$ cat config.mk
export PLATFORM = asap7
export DESIGN_NAME = mem_fill_arbiter_flat
export DESIGN_NICKNAME = d
export VERILOG_FILES = /design/src/rtl/mem_fill_arbiter_pkg.sv /design/src/rtl/mem_fill_arbiter_if.sv /design/src/rtl/mem_fill_arbiter_rr_arbiter.sv /design/src/rtl/mem_fill_arbiter.sv /design/src/flat_wrapper.sv
export SDC_FILE = /design/constraint.sdc
export NUM_CORES = 1
export LEC_CHECK = 0
export BUFFER_PORTS_ARGS = -buffer_cell BUFx2_ASAP7_75t_R
export CAP_MARGIN = 20
export CORE_MARGIN = 1
export CORE_UTILIZATION = 50
export CORNER = BC
export DETAILED_ROUTE_END_ITERATION = 8
export PLACE_DENSITY = 0.88
export SLEW_MARGIN = 20
export SYNTH_ARGS = -nofsm -noshare
export SYNTH_HDL_FRONTEND = slang
export SYNTH_SLANG_ARGS = --single-unit
$ cat constraint.sdc
# times in ps, capacitances in fF
create_clock -name clk -period 500 [get_ports clk]
set_input_delay 25 -clock clk [delete_from_list [all_inputs] [get_ports clk]]
set_output_delay 25 -clock clk [all_outputs]
set_load 2 [all_outputs]
$ cat src/rtl/mem_fill_arbiter_pkg.sv
// Shared types for the memory fill arbiter: FSM state encoding, arbitration modes, clog2 helper.
// Latency: n/a (declarations only).
// Backpressure: n/a.
package mem_fill_arbiter_pkg;

    typedef enum logic [1:0] {
        ST_IDLE  = 2'd0,
        ST_ISSUE = 2'd1,
        ST_DRAIN = 2'd2,
        ST_WRITE = 2'd3
    } state_t;

    localparam int ARB_FIXED = 0;
    localparam int ARB_RR    = 1;

    // Ceiling log2, never below 1 so single-entry selects still get a real bit.
    function automatic int clog2(input int n);
        int r;
        r = 1;
        for (int i = 1; i < 31; i++) begin
            if ((1 << i) < n) r = i + 1;
        end
        return r;
    endfunction

endpackage

$ cat src/rtl/mem_fill_arbiter_if.sv
// Bundle of channel-request, response and main-memory signals around the fill arbiter.
// Latency: n/a (wiring only).
// Backpressure: level req held by the cache until rsp_done; memory side has none.
// Ports: master = arbiter (drives busy/rsp_*/mem_* strobes), slave = caches + memory.
interface mem_fill_arbiter_if #(
    parameter int NCH         = 2,
    parameter int AW          = 16,
    parameter int DW          = 16,
    parameter int BLOCK_WORDS = 8
) ();
    import mem_fill_arbiter_pkg::*;

    localparam int CW = clog2(NCH);
    localparam int IW = clog2(BLOCK_WORDS);

    logic [NCH-1:0]    req;
    logic [NCH-1:0]    req_wr;
    logic [NCH*AW-1:0] req_addr;
    logic [NCH*DW-1:0] req_wdata;
    logic [NCH-1:0]    busy;
    logic              rsp_valid;
    logic [CW-1:0]     rsp_ch;
    logic [IW-1:0]     rsp_idx;
    logic [DW-1:0]     rsp_data;
    logic              rsp_done;
    logic              mem_en;
    logic              mem_wr;
    logic [AW-1:0]     mem_addr;
    logic [DW-1:0]     mem_wdata;
    logic [DW-1:0]     mem_rdata;
    logic              mem_data_valid;

    modport master (
        input  req, req_wr, req_addr, req_wdata, mem_rdata, mem_data_valid,
        output busy, rsp_valid, rsp_ch, rsp_idx, rsp_data, rsp_done,
               mem_en, mem_wr, mem_addr, mem_wdata
    );

    modport slave (
        output req, req_wr, req_addr, req_wdata, mem_rdata, mem_data_valid,
        input  busy, rsp_valid, rsp_ch, rsp_idx, rsp_data, rsp_done,
               mem_en, mem_wr, mem_addr, mem_wdata
    );

endinterface

$ cat src/rtl/mem_fill_arbiter_rr_arbiter.sv
// Request arbiter: fixed lowest-index priority, or round-robin starting at ptr.
// Latency: combinational, req/ptr -> one-hot grant in the same cycle.
// Backpressure: none; grant is only consumed by the owner FSM while idle.
// Ports: req (NCH) + ptr (clog2 NCH) in, grant (NCH, one-hot or zero) out.
module rr_arbiter
    import mem_fill_arbiter_pkg::*;
#(
    parameter int NCH     = 2,
    parameter int RR_MODE = ARB_FIXED
) (
    input  logic [NCH-1:0]         req,
    input  logic [clog2(NCH)-1:0]  ptr,
    output logic [NCH-1:0]         grant
);

    localparam int CW = clog2(NCH);

    logic [CW-1:0] start;
    logic [CW-1:0] idx;
    logic          found;
    int            pos;

    always_comb begin
        grant = '0;
        found = 1'b0;
        pos   = 0;
        idx   = '0;
        // Fixed mode is round-robin with the search always starting at channel 0.
        start = (RR_MODE == ARB_RR) ? ptr : '0;
        for (int i = 0; i < NCH; i++) begin
            pos = int'(start) + i;
            if (pos >= NCH) pos = pos - NCH;
            idx = CW'(pos);
            if (!found && req[idx]) begin
                grant[idx] = 1'b1;
                found      = 1'b1;
            end
        end
    end

endmodule

$ cat src/rtl/mem_fill_arbiter.sv
// Arbitrates NCH cache channels onto one pipelined main memory: block refills and write-through stores.
// Latency: grant+1 to first issue; refill done BLOCK_WORDS+MEM_LAT cycles after first issue; write done in 1.
// Backpressure: losing channels wait with req held; busy[ch] stalls the owning cache; no preemption.
// Ports: clk, rst (async active-high), bus (master modport: req/rsp channel side + mem side).
module mem_fill_arbiter
    import mem_fill_arbiter_pkg::*;
#(
    parameter int NCH         = 2,
    parameter int AW          = 16,
    parameter int DW          = 16,
    parameter int BLOCK_WORDS = 8,
    parameter int MEM_LAT     = 4,
    parameter int RR_MODE     = ARB_FIXED
) (
    input  logic               clk,
    input  logic               rst,
    mem_fill_arbiter_if.master bus
);

    localparam int              CW   = clog2(NCH);
    localparam int              IW   = clog2(BLOCK_WORDS);
    localparam int              OFF  = clog2(BLOCK_WORDS * DW / 8);
    localparam logic [AW-1:0]   STEP = AW'(DW / 8);
    localparam logic [IW-1:0]   LAST = IW'(BLOCK_WORDS - 1);

    state_t         state;
    logic [NCH-1:0] busy_q;
    logic           mem_en_q;
    logic           mem_wr_q;
    logic [AW-1:0]  mem_addr_q;
    logic [DW-1:0]  mem_wdata_q;
    logic [CW-1:0]  lat_ch;
    logic [CW-1:0]  rr_ptr;
    logic [IW-1:0]  issue_cnt;
    logic [IW-1:0]  ret_cnt;

    logic [NCH-1:0] grant;
    logic [CW-1:0]  win_idx;
    logic           win_wr;
    logic [AW-1:0]  win_addr;
    logic [DW-1:0]  win_wdata;
    logic           ret_ok;
    logic           ret_last;
    logic [CW-1:0]  ptr_next;

    rr_arbiter #(
        .NCH     (NCH),
        .RR_MODE (RR_MODE)
    ) u_arb (
        .req   (bus.req),
        .ptr   (rr_ptr),
        .grant (grant)
    );

    always_comb begin
        win_idx   = '0;
        win_wr    = 1'b0;
        win_addr  = '0;
        win_wdata = '0;
        for (int i = 0; i < NCH; i++) begin
            if (grant[i]) begin
                win_idx   = CW'(i);
                win_wr    = bus.req_wr[i];
                win_addr  = bus.req_addr[i*AW +: AW];
                win_wdata = bus.req_wdata[i*DW +: DW];
            end
        end
    end

    // A genuine return cannot precede the MEM_LAT-th issue, so earlier strobes
    // during ISSUE are stray and dropped along with those in IDLE/WRITE.
    assign ret_ok   = bus.mem_data_valid &&
                      ((state == ST_DRAIN) ||
                       ((state == ST_ISSUE) && (int'(issue_cnt) >= MEM_LAT)));
    assign ret_last = ret_ok && (ret_cnt == LAST);
    assign ptr_next = (lat_ch == CW'(NCH - 1)) ? '0 : lat_ch + 1'b1;

    always_ff @(posedge clk or posedge rst) begin
        if (rst) begin
            state       <= ST_IDLE;
            busy_q      <= '0;
            mem_en_q    <= 1'b0;
            mem_wr_q    <= 1'b0;
            mem_addr_q  <= '0;
            mem_wdata_q <= '0;
            lat_ch      <= '0;
            rr_ptr      <= '0;
            issue_cnt   <= '0;
            ret_cnt     <= '0;
        end else begin
            case (state)
                ST_IDLE: begin
                    if (|grant) begin
                        lat_ch    <= win_idx;
                        busy_q    <= grant;
                        mem_en_q  <= 1'b1;
                        issue_cnt <= '0;
                        ret_cnt   <= '0;
                        if (win_wr) begin
                            state       <= ST_WRITE;
                            mem_wr_q    <= 1'b1;
                            mem_addr_q  <= win_addr;
                            mem_wdata_q <= win_wdata;
                        end else begin
                            state      <= ST_ISSUE;
                            mem_wr_q   <= 1'b0;
                            mem_addr_q <= {win_addr[AW-1:OFF], {OFF{1'b0}}};
                        end
                    end
                end
                ST_ISSUE: begin
                    if (ret_ok) ret_cnt <= ret_cnt + 1'b1;
                    if (issue_cnt == LAST) begin
                        state      <= ST_DRAIN;
                        mem_en_q   <= 1'b0;
                        mem_addr_q <= '0;
                    end else begin
                        issue_cnt  <= issue_cnt + 1'b1;
                        mem_addr_q <= mem_addr_q + STEP;
                    end
                end
                ST_DRAIN: begin
                    if (ret_last) begin
                        state  <= ST_IDLE;
                        busy_q <= '0;
                        rr_ptr <= ptr_next;
                    end else if (ret_ok) begin
                        ret_cnt <= ret_cnt + 1'b1;
                    end
                end
                ST_WRITE: begin
                    state       <= ST_IDLE;
                    busy_q      <= '0;
                    mem_en_q    <= 1'b0;
                    mem_wr_q    <= 1'b0;
                    mem_addr_q  <= '0;
                    mem_wdata_q <= '0;
                    rr_ptr      <= ptr_next;
                end
                default: state <= ST_IDLE;
            endcase
        end
    end

    assign bus.busy      = busy_q;
    assign bus.mem_en    = mem_en_q;
    assign bus.mem_wr    = mem_wr_q;
    assign bus.mem_addr  = mem_addr_q;
    assign bus.mem_wdata = mem_wdata_q;

    // Return path is combinational so the cache sees each word in its return cycle.
    assign bus.rsp_valid = ret_ok;
    assign bus.rsp_done  = ret_last || (state == ST_WRITE);
    assign bus.rsp_idx   = ret_ok ? ret_cnt : '0;
    assign bus.rsp_data  = ret_ok ? bus.mem_rdata : '0;
    assign bus.rsp_ch    = (ret_ok || bus.rsp_done) ? lat_ch : '0;

endmodule

$ cat src/flat_wrapper.sv
// flat-port wrapper written by rule: the top's interface ports become plain ports
module mem_fill_arbiter_flat import mem_fill_arbiter_pkg::*;
#(
    parameter int NCH         = 2,
    parameter int AW          = 16,
    parameter int DW          = 16,
    parameter int BLOCK_WORDS = 8,
    parameter int MEM_LAT     = 4,
    parameter int RR_MODE     = ARB_FIXED
)
  (clk, rst, bus_req, bus_req_wr, bus_req_addr, bus_req_wdata, bus_mem_rdata, bus_mem_data_valid, bus_busy, bus_rsp_valid, bus_rsp_ch, bus_rsp_idx, bus_rsp_data, bus_rsp_done, bus_mem_en, bus_mem_wr, bus_mem_addr, bus_mem_wdata);
  mem_fill_arbiter_if #(.NCH(NCH), .AW(AW), .DW(DW), .BLOCK_WORDS(BLOCK_WORDS)) bus_i ();
  input  logic clk;
  input  logic rst;
  input wire logic [$bits(bus_i.req)-1:0] bus_req;
  input wire logic [$bits(bus_i.req_wr)-1:0] bus_req_wr;
  input wire logic [$bits(bus_i.req_addr)-1:0] bus_req_addr;
  input wire logic [$bits(bus_i.req_wdata)-1:0] bus_req_wdata;
  input wire logic [$bits(bus_i.mem_rdata)-1:0] bus_mem_rdata;
  input wire logic [$bits(bus_i.mem_data_valid)-1:0] bus_mem_data_valid;
  output wire logic [$bits(bus_i.busy)-1:0] bus_busy;
  output wire logic [$bits(bus_i.rsp_valid)-1:0] bus_rsp_valid;
  output wire logic [$bits(bus_i.rsp_ch)-1:0] bus_rsp_ch;
  output wire logic [$bits(bus_i.rsp_idx)-1:0] bus_rsp_idx;
  output wire logic [$bits(bus_i.rsp_data)-1:0] bus_rsp_data;
  output wire logic [$bits(bus_i.rsp_done)-1:0] bus_rsp_done;
  output wire logic [$bits(bus_i.mem_en)-1:0] bus_mem_en;
  output wire logic [$bits(bus_i.mem_wr)-1:0] bus_mem_wr;
  output wire logic [$bits(bus_i.mem_addr)-1:0] bus_mem_addr;
  output wire logic [$bits(bus_i.mem_wdata)-1:0] bus_mem_wdata;
  assign bus_i.req = bus_req;
  assign bus_i.req_wr = bus_req_wr;
  assign bus_i.req_addr = bus_req_addr;
  assign bus_i.req_wdata = bus_req_wdata;
  assign bus_i.mem_rdata = bus_mem_rdata;
  assign bus_i.mem_data_valid = bus_mem_data_valid;
  assign bus_busy = bus_i.busy;
  assign bus_rsp_valid = bus_i.rsp_valid;
  assign bus_rsp_ch = bus_i.rsp_ch;
  assign bus_rsp_idx = bus_i.rsp_idx;
  assign bus_rsp_data = bus_i.rsp_data;
  assign bus_rsp_done = bus_i.rsp_done;
  assign bus_mem_en = bus_i.mem_en;
  assign bus_mem_wr = bus_i.mem_wr;
  assign bus_mem_addr = bus_i.mem_addr;
  assign bus_mem_wdata = bus_i.mem_wdata;
  mem_fill_arbiter #(.NCH(NCH), .AW(AW), .DW(DW), .BLOCK_WORDS(BLOCK_WORDS), .MEM_LAT(MEM_LAT), .RR_MODE(RR_MODE)) u_core (.clk(clk), .rst(rst), .bus(bus_i));
endmodule
After elaboration in Yosys (flattened, before gate mapping)
Index checks and enable logic that the tools add are counted.
W data, S select, Z words.
- flip-flop bits (word level): 45
- logic and storage cells: 86
- $add $sub $neg: 3
- order comparisons: 1
- equality and inequality tests: 11
- multiplexer cells: 38
- reductions and logical operators: 24
- operators with widths (kind ; count):
    $mux W16 ; 9
    $pmux W16 S3 ; 1
    $pmux W16 S2 ; 1
    $reduce_and A3 Y1 ; 6
    $add A16 B2 Y16 const B ; 1
    $mux W3 ; 5
    $mux W1 ; 10
    $mux W2 ; 5
    $pmux W3 S3 ; 1
    $reduce_bool A3 Y1 ; 3
    $pmux W2 S4 ; 1
    $add A3 B1 Y3 const B ; 2
    $eq A3 B3 Y1 const B ; 2
    $ne A2 B1 Y1 const B ; 3
    $ne A2 B2 Y1 const B ; 3
    $pmux W2 S3 ; 1
    $pmux W3 S2 ; 1
    $reduce_and A2 Y1 ; 3
    $eq A2 B2 Y1 const B ; 2
    $logic_and A1 B1 Y1 ; 4
    $mux W4 ; 1
    $reduce_bool A2 Y1 ; 2
    $ge A3 B3 Y1 const B ; 1
    $logic_or A1 B1 Y1 ; 3
    other kinds (6) ; 6

Logic depth before layout (Yosys ltp)
Gate-level depths: netlist (run 1).
- word-level depth: 8
- gate-level depth with buffers: 7
- depth with buffers taken out: 5

Cells and area by module
Synthesis (run 1) repeated with hierarchy kept, for this count alone.
- cell total of the unflattened synthesis: 334
- area total of the unflattened synthesis: 44.513 um^2
- by module, submodules not included (module ; instances ; cells each ; area an instance (um^2) ; sequential area each (um^2)):
    mem_fill_arbiter ; 1 ; 331 ; 44.236 ; 17.438
    rr_arbiter ; 1 ; 3 ; 0.277 ; 0.000

Worst setup path before layout (run 1)
OpenSTA, ideal clock, no wires.
- kind: reg2out
- from: reg u_core.state[0]
- to: out bus_rsp_data[10]
- data arrival time: 166.7 ps
- data required time: 475.0 ps
- path slack: 308.3 ps
- cell stages (with the launch flop): 7
- buffers on the path: 3
- cells stage by stage: DFFASRHQNx1 -> BUFx2 -> BUFx3 -> OR3x1 -> AOI21x1 -> BUFx2 -> AND2x2
- cells in the longest elaborated chain, start to end: 5
- ends and longest elaborated chain (what ; RTL line ; RTL):
    from (decl) ; mem_fill_arbiter.sv:26 ; state_t state;
    from (signal assigned) ; mem_fill_arbiter.sv:80 ; state <= ST_IDLE;
    from (signal assigned) ; mem_fill_arbiter.sv:100 ; state <= ST_WRITE;
    from (signal assigned) ; mem_fill_arbiter.sv:105 ; state <= ST_ISSUE;
    $eq A2 B1 Y1 ; mem_fill_arbiter.sv:74 ; ((state == ST_ISSUE) && (int'(issue_cnt) >= MEM_LAT)));
    $logic_and A1 B1 Y1 ; mem_fill_arbiter.sv:74 ;
    $logic_or A1 B1 Y1 * ; mem_fill_arbiter.sv:73 ; ((state == ST_DRAIN) ||
    $logic_and A1 B1 Y1 * ; mem_fill_arbiter.sv:72 ; assign ret_ok = bus.mem_data_valid &&
    net bus_rsp_valid ; flat_wrapper.sv:22 ; output wire logic [$bits(bus_i.rsp_valid)-1:0] bus_rsp_valid;
    $mux W16 * ; mem_fill_arbiter.sv:155 ; assign bus.rsp_data = ret_ok ? bus.mem_rdata : '0;
    to (decl) ; flat_wrapper.sv:25 ; output wire logic [$bits(bus_i.rsp_data)-1:0] bus_rsp_data;
The timed path passes the listed nets; every way through them passes the cells marked *.

Worst setup path in the final report (run 1)
- from: reg u_core.state[1]
- to: out bus_rsp_ch
- cells in the longest elaborated chain, start to end: 8
- ends and longest elaborated chain (what ; RTL line ; RTL):
    $eq A2 B1 Y1 ; mem_fill_arbiter.sv:74 ;
    $logic_and A1 B1 Y1 ; mem_fill_arbiter.sv:74 ;
    $logic_or A1 B1 Y1 ; mem_fill_arbiter.sv:73 ;
    $logic_and A1 B1 Y1 ; mem_fill_arbiter.sv:72 ;
    $logic_and A1 B1 Y1 ; mem_fill_arbiter.sv:75 ; assign ret_last = ret_ok && (ret_cnt == LAST);
    $logic_or A1 B1 Y1 ; mem_fill_arbiter.sv:153 ; assign bus.rsp_done = ret_last || (state == ST_WRITE);
    $logic_or A1 B1 Y1 * ; mem_fill_arbiter.sv:156 ; assign bus.rsp_ch = (ret_ok || bus.rsp_done) ? lat_ch : '0;
    $mux W1 * ; mem_fill_arbiter.sv:156 ;
    to (decl) ; flat_wrapper.sv:23 ; output wire logic [$bits(bus_i.rsp_ch)-1:0] bus_rsp_ch;
Every way passes the cells marked *; elsewhere a longest branch is shown, timed or not.

==> impl_metrics.ini, run 1 <==
[cells_and_area]
area_of_the_multi_input_gates_sq_um = 23.2
flow.area_growth_from_synthesis_pct = 30.1
nets = 618
final_cell_count_no_fill = 600
mostFrequentLayoutCell = BUFx2_ASAP7_75t_R
post_route_cells_drive_above_1_share_pct = 42.7
area.sequential_sq_um = 17.1
utilization_pct = 67.4
antenna_cells = 0
fillerInstances = 470
most-common-layout-cells = BUFx2_ASAP7_75t_R (151), AO21x1_ASAP7_75t_R (53), INVx1_ASAP7_75t_R (52)

[timing]
slew_worst_pin_ps = 175
slew_viol_final = 0
finalSetupTns_ps = 0
fmaxAchievable_mhz = 3000
period_share_pct = 66.6
fin_crit_period_ps = 333
rsz0062_at_grt = no
finalClockSkew_ps = 4.36
timing.final.setup_violations = 0
max_slew_margin_pct = 45.3
hold_violations = 0

[clock_network]
cts_buffer_depth = 2
clk_root_buffer_cell = BUFx2_ASAP7_75t_R
clkLatencyLatePin_ps = 41
clk_transition_reported_paths_ps = 29
numClockSinks = 45
cts_tree = done
cts_buffers = 5
ctsHtreeMaxLevel = 2
postCtsSetupBuffers = 0

[logic_synthesis]
synthCells = 359
synth.distinct_cells = 31
share_of_the_synthesized_netlist_area_taken_by_xor_and_xnor_gates_pct = 0.359
synthesis.yosys.warnings = 1
synth.ff_latch_count = 45
dominant_combinational_cell_family_by_area_after_synthesis = compound AO/OA/AOI/OAI gates
ys_async_sr_fraction_pct = 100
synth-compound-area-share_pct = 30.1
arithmetic_cell_share_of_the_synthesized_area_counting_full_adders_half_adders_and_majority_gates_pct = 0
synth_area_sq_um = 44.7
synthSimpleGateAreaFrac_pct = 21.4
synth_area_per_cell_sq_um = 0.124
dominantRegCellSynth = DFFASRHQNx1_ASAP7_75t_R
share_of_the_yosys_chip_area_belonging_to_registers_pct = 38.2

[global_routing]
largest_net_degree_at_the_start_of_global_routing = 46
grt_remaining_overflow = 0
global_route_wire_length_before_repair_mm = 1.81
global_route.usage.total_pct = 10.3
number_of_global_route_vias_before_repair = 3919

[floorplan]
placeableCoreArea_sq_um = 86.3
die_area_sq_um = 131
die_wd_microns = 11.5
io-pin-count = 145
starting_density_of_the_core_pct = 51.8
core.rowCount = 34
chipHeight_microns = 11.5

[route]
detailroute.via_count = 4078
drt-wirelength-per-cell_microns = 1.89
detail_route.first_pass.iterations = 4
drc_errors = 0
via_per_inst = 6.80
drt_iter0_drc = 88
post_route_wl_mm = 1.13
antenna_violation_net_count_after_detailed_routing = 0

[critical_path]
critPathLaunchType = flop
cp.arrival_ps = 308
category_of_the_most_critical_setup_path = flop to primary output
cp.required_ps = 475
critPathMaxFanout = 25
crit_end_category = primary output
setup_slack_reg_to_reg_ps = 213

[power_and_ir_drop]
power_per_cell_area_nw_per_um2 = 14400
vdd.ir_drop.worst_mv = 4.06
leakagePower_nw = 29.2

[placed_design]
port_buffers = 144
finalWeightedCongestion = 0.557
place_hpwl_microns = 862
place_inst = 591

[job]
max_cap_violations = 0

[worst_hold_path]
min_path_type = primary input to flop

[outcome]
run_status = completed
==> Yosys cell counts, drive strengths merged (10+ instances only) <==
master | count | share of area [%]
NOR2 | 13 | 2.5
AO21 | 58 | 12
DFFASRHQN | 45 | 38
AO32 | 14 | 3.7
INV | 54 | 5.4
OA21 | 11 | 2.5
AND2 | 29 | 5.7
OR3 | 12 | 2.4
BUF | 25 | 4.5
AO22 | 10 | 2.9
OA211 | 18 | 4.7
AND3 | 32 | 6.3
==> registers in the layout, summed over array words and instances, names as in the netlist <==
| register | flops |
|---|---|
| u_core.bus.mem_addr | 16 |
| u_core.issue_cnt | 3 |
| u_core.bus.mem_wdata | 16 |
| u_core.bus.mem_wr | 1 |
| u_core.lat_ch | 1 |
| u_core.state | 2 |
| u_core.ret_cnt | 3 |
| u_core.bus.busy | 2 |
| u_core.bus.mem_en | 1 |
==> worst max-delay path, cell delays in order, from the launching register on <==
cell	delay, ps
DFFASRHQNx1_ASAP7_75t_R	93
INVx1_ASAP7_75t_R	42
OR3x1_ASAP7_75t_R	30
AOI21x1_ASAP7_75t_R	49
OA21x2_ASAP7_75t_R	31
BUFx2_ASAP7_75t_R	15
==> layout make-up <==
class | instances | share of cell area (%)
well taps | 68 | 3.41
inverters | 54 | 4.11
multi-input cells | 234 | 39.9
repair buffers | 146 | 18.3
clock buffers | 8 | 1.55
tie cells | 45 | 3.38
flip-flops and latches | 45 | 29.3
==> metal layers <==
metal | up-vias | track usage [%] | wire (microns)
M6 | 0 | 0 | 0
M2 | 2100 | 21.3 | 361
M7 | - | 0 | 0
M4 | 83 | 4.39 | 153
M1 | 1548 | - | -
M5 | 0 | 4.51 | 72
M3 | 347 | 20.6 | 544
==> final timing paths <==
check | end | from | depth (start not counted)
max | bus_rsp_ch | u_core.state[1] | 5
min | u_core.bus.mem_wdata[1] | bus_req_wdata[1] | 3
max reg2reg | u_core.bus.mem_addr[5] | u_core.state[0] | 4
min reg2reg | u_core.bus.mem_addr[8] | u_core.bus.mem_addr[8] | 1
max in group asynchronous | u_core.bus.mem_wdata[15] | rst | 3
min in group asynchronous | u_core.bus.mem_wdata[14] | rst | 3
==> logic make-up after synthesis <==
group | Yosys count
AOI/OAI and AO/OA | 127
xor gates and xnor gates | 1
buffers and inverters | 79
DFF | 45
other | 1
and+or+nand+nor | 106
==> where the power goes <==
group,internal (mW),leakage (nW),total [mW],switching (mW)
registers,0.212,4.91,0.280,0.0682
clock network,0.0432,0.718,0.0859,0.0427
logic,0.238,23.6,0.470,0.233
total,0.493,29.2,0.836,0.343
==> what timing repair did <==
action                    4_1_cts  5_1_grt
hold buffers                    1        0
gates resized for setup         0        0
hold endpoints to repair        1        0
==> stage by stage <==
stage,power [mW],instance area (sq um),worst slack [ps],hold slack [ps]
after floorplan,0.644,46.6,308,30.5
after global placement,0.742,57.2,224,42.8
after detailed placement,0.752,57.2,218,42.6
after CTS,0.836,58.2,169,4.52
after global routing,0.865,58.2,155,3.21
final,0.836,58.2,167,5.16
No activity file was read; power rests on OpenSTA's default activity.
==> run 2: changes to the inputs <==
ABC_AREA = 1   (was unset)
CORE_UTILIZATION = 46   (was 50)
PLACE_DENSITY = 0.85   (was 0.88)
clock period = 270 ps   (was 500 ps; I/O delays follow)
==> impl_metrics.ini, run 2 <==
[outcome]
run_status = completed

[floorplan]
io-pin-count = 145
core.rowCount = 37
starting_density_of_the_core_pct = 47.2
die_wd_microns = 12.2
placeableCoreArea_sq_um = 101
die_area_sq_um = 149
chipHeight_microns = 12.2

[timing]
finalClockSkew_ps = 4.17
slew_worst_pin_ps = 133
finalHoldWorstSlack_ps = 1.34
fmaxAchievable_mhz = 4130
timing.final.setup_violations = 0
finalSetupTns_ps = 0
rsz0062_at_grt = no
hold_violations = 0
slew_viol_final = 0
max_slew_margin_pct = 58.4
fin_crit_period_ps = 242
period_share_pct = 89.6

[clock_network]
post_cts.resized_instances = 0
cts_tree = done
ctsHtreeMaxLevel = 2
clk_transition_reported_paths_ps = 30
clkLatencyLatePin_ps = 42
cts_buffer_depth = 2
clk_root_buffer_cell = BUFx2_ASAP7_75t_R
cts_buffers = 5
numClockSinks = 45

[route]
via_per_inst = 6.27
drc_errors = 0
antenna_violation_net_count_after_detailed_routing = 0
detail_route.first_pass.iterations = 3
detailroute.via_count = 4367
drt-wirelength-per-cell_microns = 1.72
drt_iter0_drc = 59
post_route_wl_mm = 1.20

[power_and_ir_drop]
leakagePower_nw = 32.6
power_per_cell_area_nw_per_um2 = 26900
vdd.ir_drop.worst_mv = 8.55
power.total_mw = 1.81

[logic_synthesis]
synthMostInstantiatedCell = INVx1_ASAP7_75t_R
synth.ff_latch_count = 45
ys_top_cells_by_area = DFFASRHQNx1_ASAP7_75t_R (36%), NAND2x1_ASAP7_75t_R (8.6%), OAI21x1_ASAP7_75t_R (8.5%)
synth_largest_area_cell = DFFASRHQNx1_ASAP7_75t_R
ys_async_sr_fraction_pct = 100
synth.distinct_cells = 30
netlist.area_leader.share_pct = 35.6
share_of_the_yosys_chip_area_belonging_to_registers_pct = 35.6
synth_area_sq_um = 47.9
synthCells = 369
synthesis.yosys.warnings = 1
dominantRegCellSynth = DFFASRHQNx1_ASAP7_75t_R
synth_area_per_cell_sq_um = 0.130
synth_common_cells = INVx1_ASAP7_75t_R (56), NAND2x1_ASAP7_75t_R (47), DFFASRHQNx1_ASAP7_75t_R (45)

[cells_and_area]
fillerInstances = 485
most-common-layout-cells = BUFx2_ASAP7_75t_R (214), INVx1_ASAP7_75t_R (56), NAND2x1_ASAP7_75t_R (47)
nets = 709
mostFrequentLayoutCell = BUFx2_ASAP7_75t_R
utilization_pct = 66.4
flow.area_growth_from_synthesis_pct = 40.6
antenna_cells = 0
post_route_cells_drive_above_1_share_pct = 43.1

[critical_path]
category_of_the_most_critical_setup_path = flop to primary output
critPathLaunchType = flop
critPathMaxFanout = 11
cp.arrival_ps = 228
cp.required_ps = 257
crit_end_category = primary output

[global_routing]
number_of_global_route_vias_before_repair = 4177
global_route_wire_length_before_repair_mm = 1.92
largest_net_degree_at_the_start_of_global_routing = 46
grt_remaining_overflow = 0
global_route.usage.total_pct = 9.72

[worst_hold_path]
min_path_type = primary input to flop

[job]
max_cap_violations = 0

[placed_design]
port_buffers = 144
place_hpwl_microns = 891
finalWeightedCongestion = 0.548
## run 2: cell types whose count changed in the layout (fill, tap and decap cells not counted), moves of 17 or more
cell / previous run / this run
AND2x2_ASAP7_75t_R: 29 / 10
AO21x1_ASAP7_75t_R: 53 / 6
AOI22x1_ASAP7_75t_R: 1 / 18
BUFx2_ASAP7_75t_R: 151 / 214
NAND2x1_ASAP7_75t_R: 9 / 47
NOR2x1_ASAP7_75t_R: 13 / 32
OA211x2_ASAP7_75t_R: 18 / 0
OAI21x1_ASAP7_75t_R: 4 / 35
## run 2: layout make-up
| cell class | instances | area (sq um) | share of cell area, % |
|---|---|---|---|
| clock inverters | 1 | 0.0729 | 0.108 |
| flip-flops and latches | 45 | 17.1 | 25.3 |
| inverters | 60 | 2.74 | 4.07 |
| clock buffers | 6 | 0.598 | 0.888 |
| well taps | 74 | 2.16 | 3.20 |
| repair buffers | 222 | 16.4 | 24.4 |
| multi-input cells | 243 | 26.3 | 39.1 |
| tie cells | 45 | 1.97 | 2.92 |
## run 2: path summary, 6_finish.rpt
check / from / to / slack, ps / cells past startpoint
worst max-delay path: u_core.state[1] / bus_rsp_done / 28 / 6
worst min-delay path: bus_req[0] / u_core.bus.busy[0] / 1 / 4
worst max register to register: u_core.state[0] / u_core.bus.busy[1] / 41 / 6
worst min register to register: u_core.bus.mem_wdata[14] / u_core.bus.mem_wdata[14] / 38 / 1
max in group asynchronous: rst / u_core.bus.mem_en / 232 / 4
min in group asynchronous: rst / u_core.bus.mem_wdata[12] / 7 / 4
## run 2: report_power, final
part	switching [mW]	internal, mW	leakage (nW)	total [mW]
clock network	0.0807	0.0524	0.495	0.133
registers	0.137	0.412	4.96	0.549
logic	0.643	0.487	27.1	1.13
## run 2: cell families after synthesis
kind of cell,share of synthesized area (%)
xor+xnor,1.34
buf+inv,9.71
other cells,0.0913
simple gates,24.0
flops,35.6
compound gates,29.2
## run 2: routing by layer
| metal | vias up | routed length [microns] | global-route usage, % |
|---|---|---|---|
| M1 | 1670 | - | - |
| M5 | 0 | 72 | 3.68 |
| M2 | 2270 | 408 | 21.0 |
| M7 | - | 0 | 0 |
| M4 | 81 | 145 | 3.15 |
| M3 | 346 | 574 | 19.8 |
| M6 | 0 | 0 | 0 |
## run 2: timing repair
| action | CTS | global route |
|---|---|---|
| endpoints found under the setup margin | 0 | 1 |
| hold endpoints to repair | 34 | 1 |
| setup buffers | 0 | 7 |
| hold buffers | 64 | 1 |
## run 2: worst max-delay path, stage by stage (launching register included)
cell and delay (ps):
DFFASRHQNx1_ASAP7_75t_R 58, XOR2x2_ASAP7_75t_R 40, NAND2x2_ASAP7_75t_R 25, NOR3x1_ASAP7_75t_R 22, INVx2_ASAP7_75t_R 15, NAND2x1_ASAP7_75t_R 7, BUFx2_ASAP7_75t_R 17
## run 2: through the flow
stage,worst slack (ps),cells,area (sq um)
floorplan,76.4,413,49.8
global placement,52.2,616,61.1
detailed placement,49.0,616,61.1
CTS,1.81,687,66.5
global route,17.2,696,67.3
finish,28.1,696,67.3
==> run 3: changes to the inputs <==
BUFFER_PORTS_ARGS = -buffer_cell BUFx3_ASAP7_75t_R   (was -buffer_cell BUFx2_ASAP7_75t_R)
==> impl_metrics.ini, run 3 (synthesized netlist as in run 2, its figures left out) <==
[cells_and_area]
area_of_the_multi_input_gates_sq_um = 26.1
area.sequential_sq_um = 17.1
mostFrequentLayoutCell = BUFx3_ASAP7_75t_R
fillerInstances = 507
flow.area_growth_from_synthesis_pct = 43.9
nets = 705
antenna_cells = 0
most-common-layout-cells = BUFx3_ASAP7_75t_R (151), BUFx2_ASAP7_75t_R (73), INVx1_ASAP7_75t_R (56)
post_route_cells_drive_above_1_share_pct = 43.0

[critical_path]
crit_end_category = primary output
critPathLaunchType = flop
critPathMaxFanout = 21
category_of_the_most_critical_setup_path = flop to primary output
setup_slack_reg_to_reg_ps = 49
cp.arrival_ps = 231
critPathSlowestCell = DFFASRHQNx1_ASAP7_75t_R
worst_path_largest_cell_delay_ps = 52
cp.required_ps = 257
timing.critical_path.cells = XOR2x2 > NAND2x2 > NOR3x1 > INVx2 > NAND2x1 > BUFx3
path_buf_inv = 2
timing.critical_path.max_delay_family = simple AND/OR/NAND/NOR gates

[floorplan]
core.rowCount = 37
chipHeight_microns = 12.2
io-pin-count = 145
placeableCoreArea_sq_um = 101
die_area_sq_um = 149
die_wd_microns = 12.2
starting_density_of_the_core_pct = 47.2

[timing]
rsz0062_at_grt = no
finalSetupTns_ps = 0
max_slew_margin_pct = 58.3
hold_violations = 0
finalClockSkew_ps = 3.66
slew_worst_pin_ps = 134
fmaxAchievable_mhz = 4080
slew_viol_final = 0
period_share_pct = 90.7
timing.final.setup_violations = 0
finalHoldWorstSlack_ps = 2.18
fin_crit_period_ps = 245

[route]
post_route_wl_mm = 1.20
detailroute.via_count = 4315
via_per_inst = 6.23
drt_iter0_drc = 97
detail_route.first_pass.iterations = 2
antenna_violation_net_count_after_detailed_routing = 0
drt-wirelength-per-cell_microns = 1.74
drc_errors = 0

[power_and_ir_drop]
leakagePower_nw = 35.6
vdd.ir_drop.worst_mv = 10.5
power_per_cell_area_nw_per_um2 = 26600

[clock_network]
numClockSinks = 45
post_cts.resized_instances = 0
clkLatencyLatePin_ps = 42
cts_buffer_depth = 2
ctsHtreeMaxLevel = 2
cts_buffers = 5
clk_root_buffer_cell = BUFx2_ASAP7_75t_R
cts_tree = done
clk_transition_reported_paths_ps = 31

[global_routing]
globalRoutem4Util_pct = 3.90
number_of_global_route_vias_before_repair = 4226
global_route.usage.total_pct = 9.97
grt_remaining_overflow = 0
global_route_wire_length_before_repair_mm = 1.96
busiest_layer_in_global_routing = M3
grt.m2_usage_pct = 20.5
grt.m3_usage_pct = 20.6
largest_net_degree_at_the_start_of_global_routing = 46

[outcome]
run_status = completed

[placed_design]
place_hpwl_microns = 902
finalWeightedCongestion = 0.554
port_buffers = 144

[worst_hold_path]
min_path_type = primary input to asynchronous set/reset pin

[job]
max_cap_violations = 0
-- run 3: path summary, 6_finish.rpt --
path / startpoint / cells after the start / end
max in group asynchronous: rst / 4 / u_core.bus.mem_addr[9]
setup reg to reg: u_core.state[0] / 6 / u_core.bus.busy[0]
setup / recovery: u_core.state[1] / 6 / bus_rsp_done
hold / removal: rst / 4 / u_core.bus.mem_wdata[8]
hold reg to reg: u_core.bus.mem_wdata[2] / 1 / u_core.bus.mem_wdata[2]
min in group clk: bus_req_wr[0] / 5 / u_core.bus.mem_addr[3]
-- run 3: worst register-to-register path, stage delays in order (launching register included) --
cell and delay (ps):
DFFASRHQNx1_ASAP7_75t_R 48, BUFx3_ASAP7_75t_R 21, INVx5_ASAP7_75t_R 15, AO21x1_ASAP7_75t_R 48, INVx2_ASAP7_75t_R 44, AOI21x1_ASAP7_75t_R 20
OAI21x1_ASAP7_75t_R 11
-- run 3: where the power goes --
part / leakage (nW) / total (mW) / internal (mW) / switching [mW]
clock: 0.391 / 0.123 / 0.0356 / 0.0875
combinational: 30.2 / 1.17 / 0.524 / 0.646
sequential: 4.96 / 0.543 / 0.412 / 0.131
total: 35.6 / 1.84 / 0.972 / 0.864
-- run 3: per-stage QoR --
| step | setup slack (ps) | instance area (sq um) | util, % | cells | power [mW] |
|---|---|---|---|---|---|
| floorplan | 76.4 | 49.8 | - | 413 | 1.41 |
| global placement | 52.6 | 63.2 | 62.3 | 615 | 1.66 |
| detailed placement | 48.4 | 63.2 | 62.3 | 615 | 1.68 |
| CTS | 3.75 | 68.5 | 67.6 | 688 | 1.82 |
| global route | 14.8 | 68.9 | 68.0 | 693 | 1.90 |
| finish | 25.1 | 68.9 | 68.0 | 693 | 1.84 |
-- run 3: timing repair --
item	CTS	global route
endpoints found under the hold margin	38	2
hold buffers	65	2
setup buffers	0	3
setup endpoints to repair	0	1
-- run 3: area by class of cell --
| type | count | area share (%) |
|---|---|---|
| clock inverter | 2 | 0.254 |
| timing repair buffer | 219 | 26.5 |
| clock buffer | 6 | 0.635 |
| tap | 74 | 3.13 |
| multi-input combinational | 242 | 37.9 |
| inverter | 60 | 3.98 |
| sequential | 45 | 24.8 |
| tie | 45 | 2.86 |
-- run 3: routing by layer --
metal  vias up  routed length [microns]
M7           -                        0
M2        2250                      401
M4          75                      142
M3         327                      586
M5           0                       74
M6           0                        0
M1        1663                        -
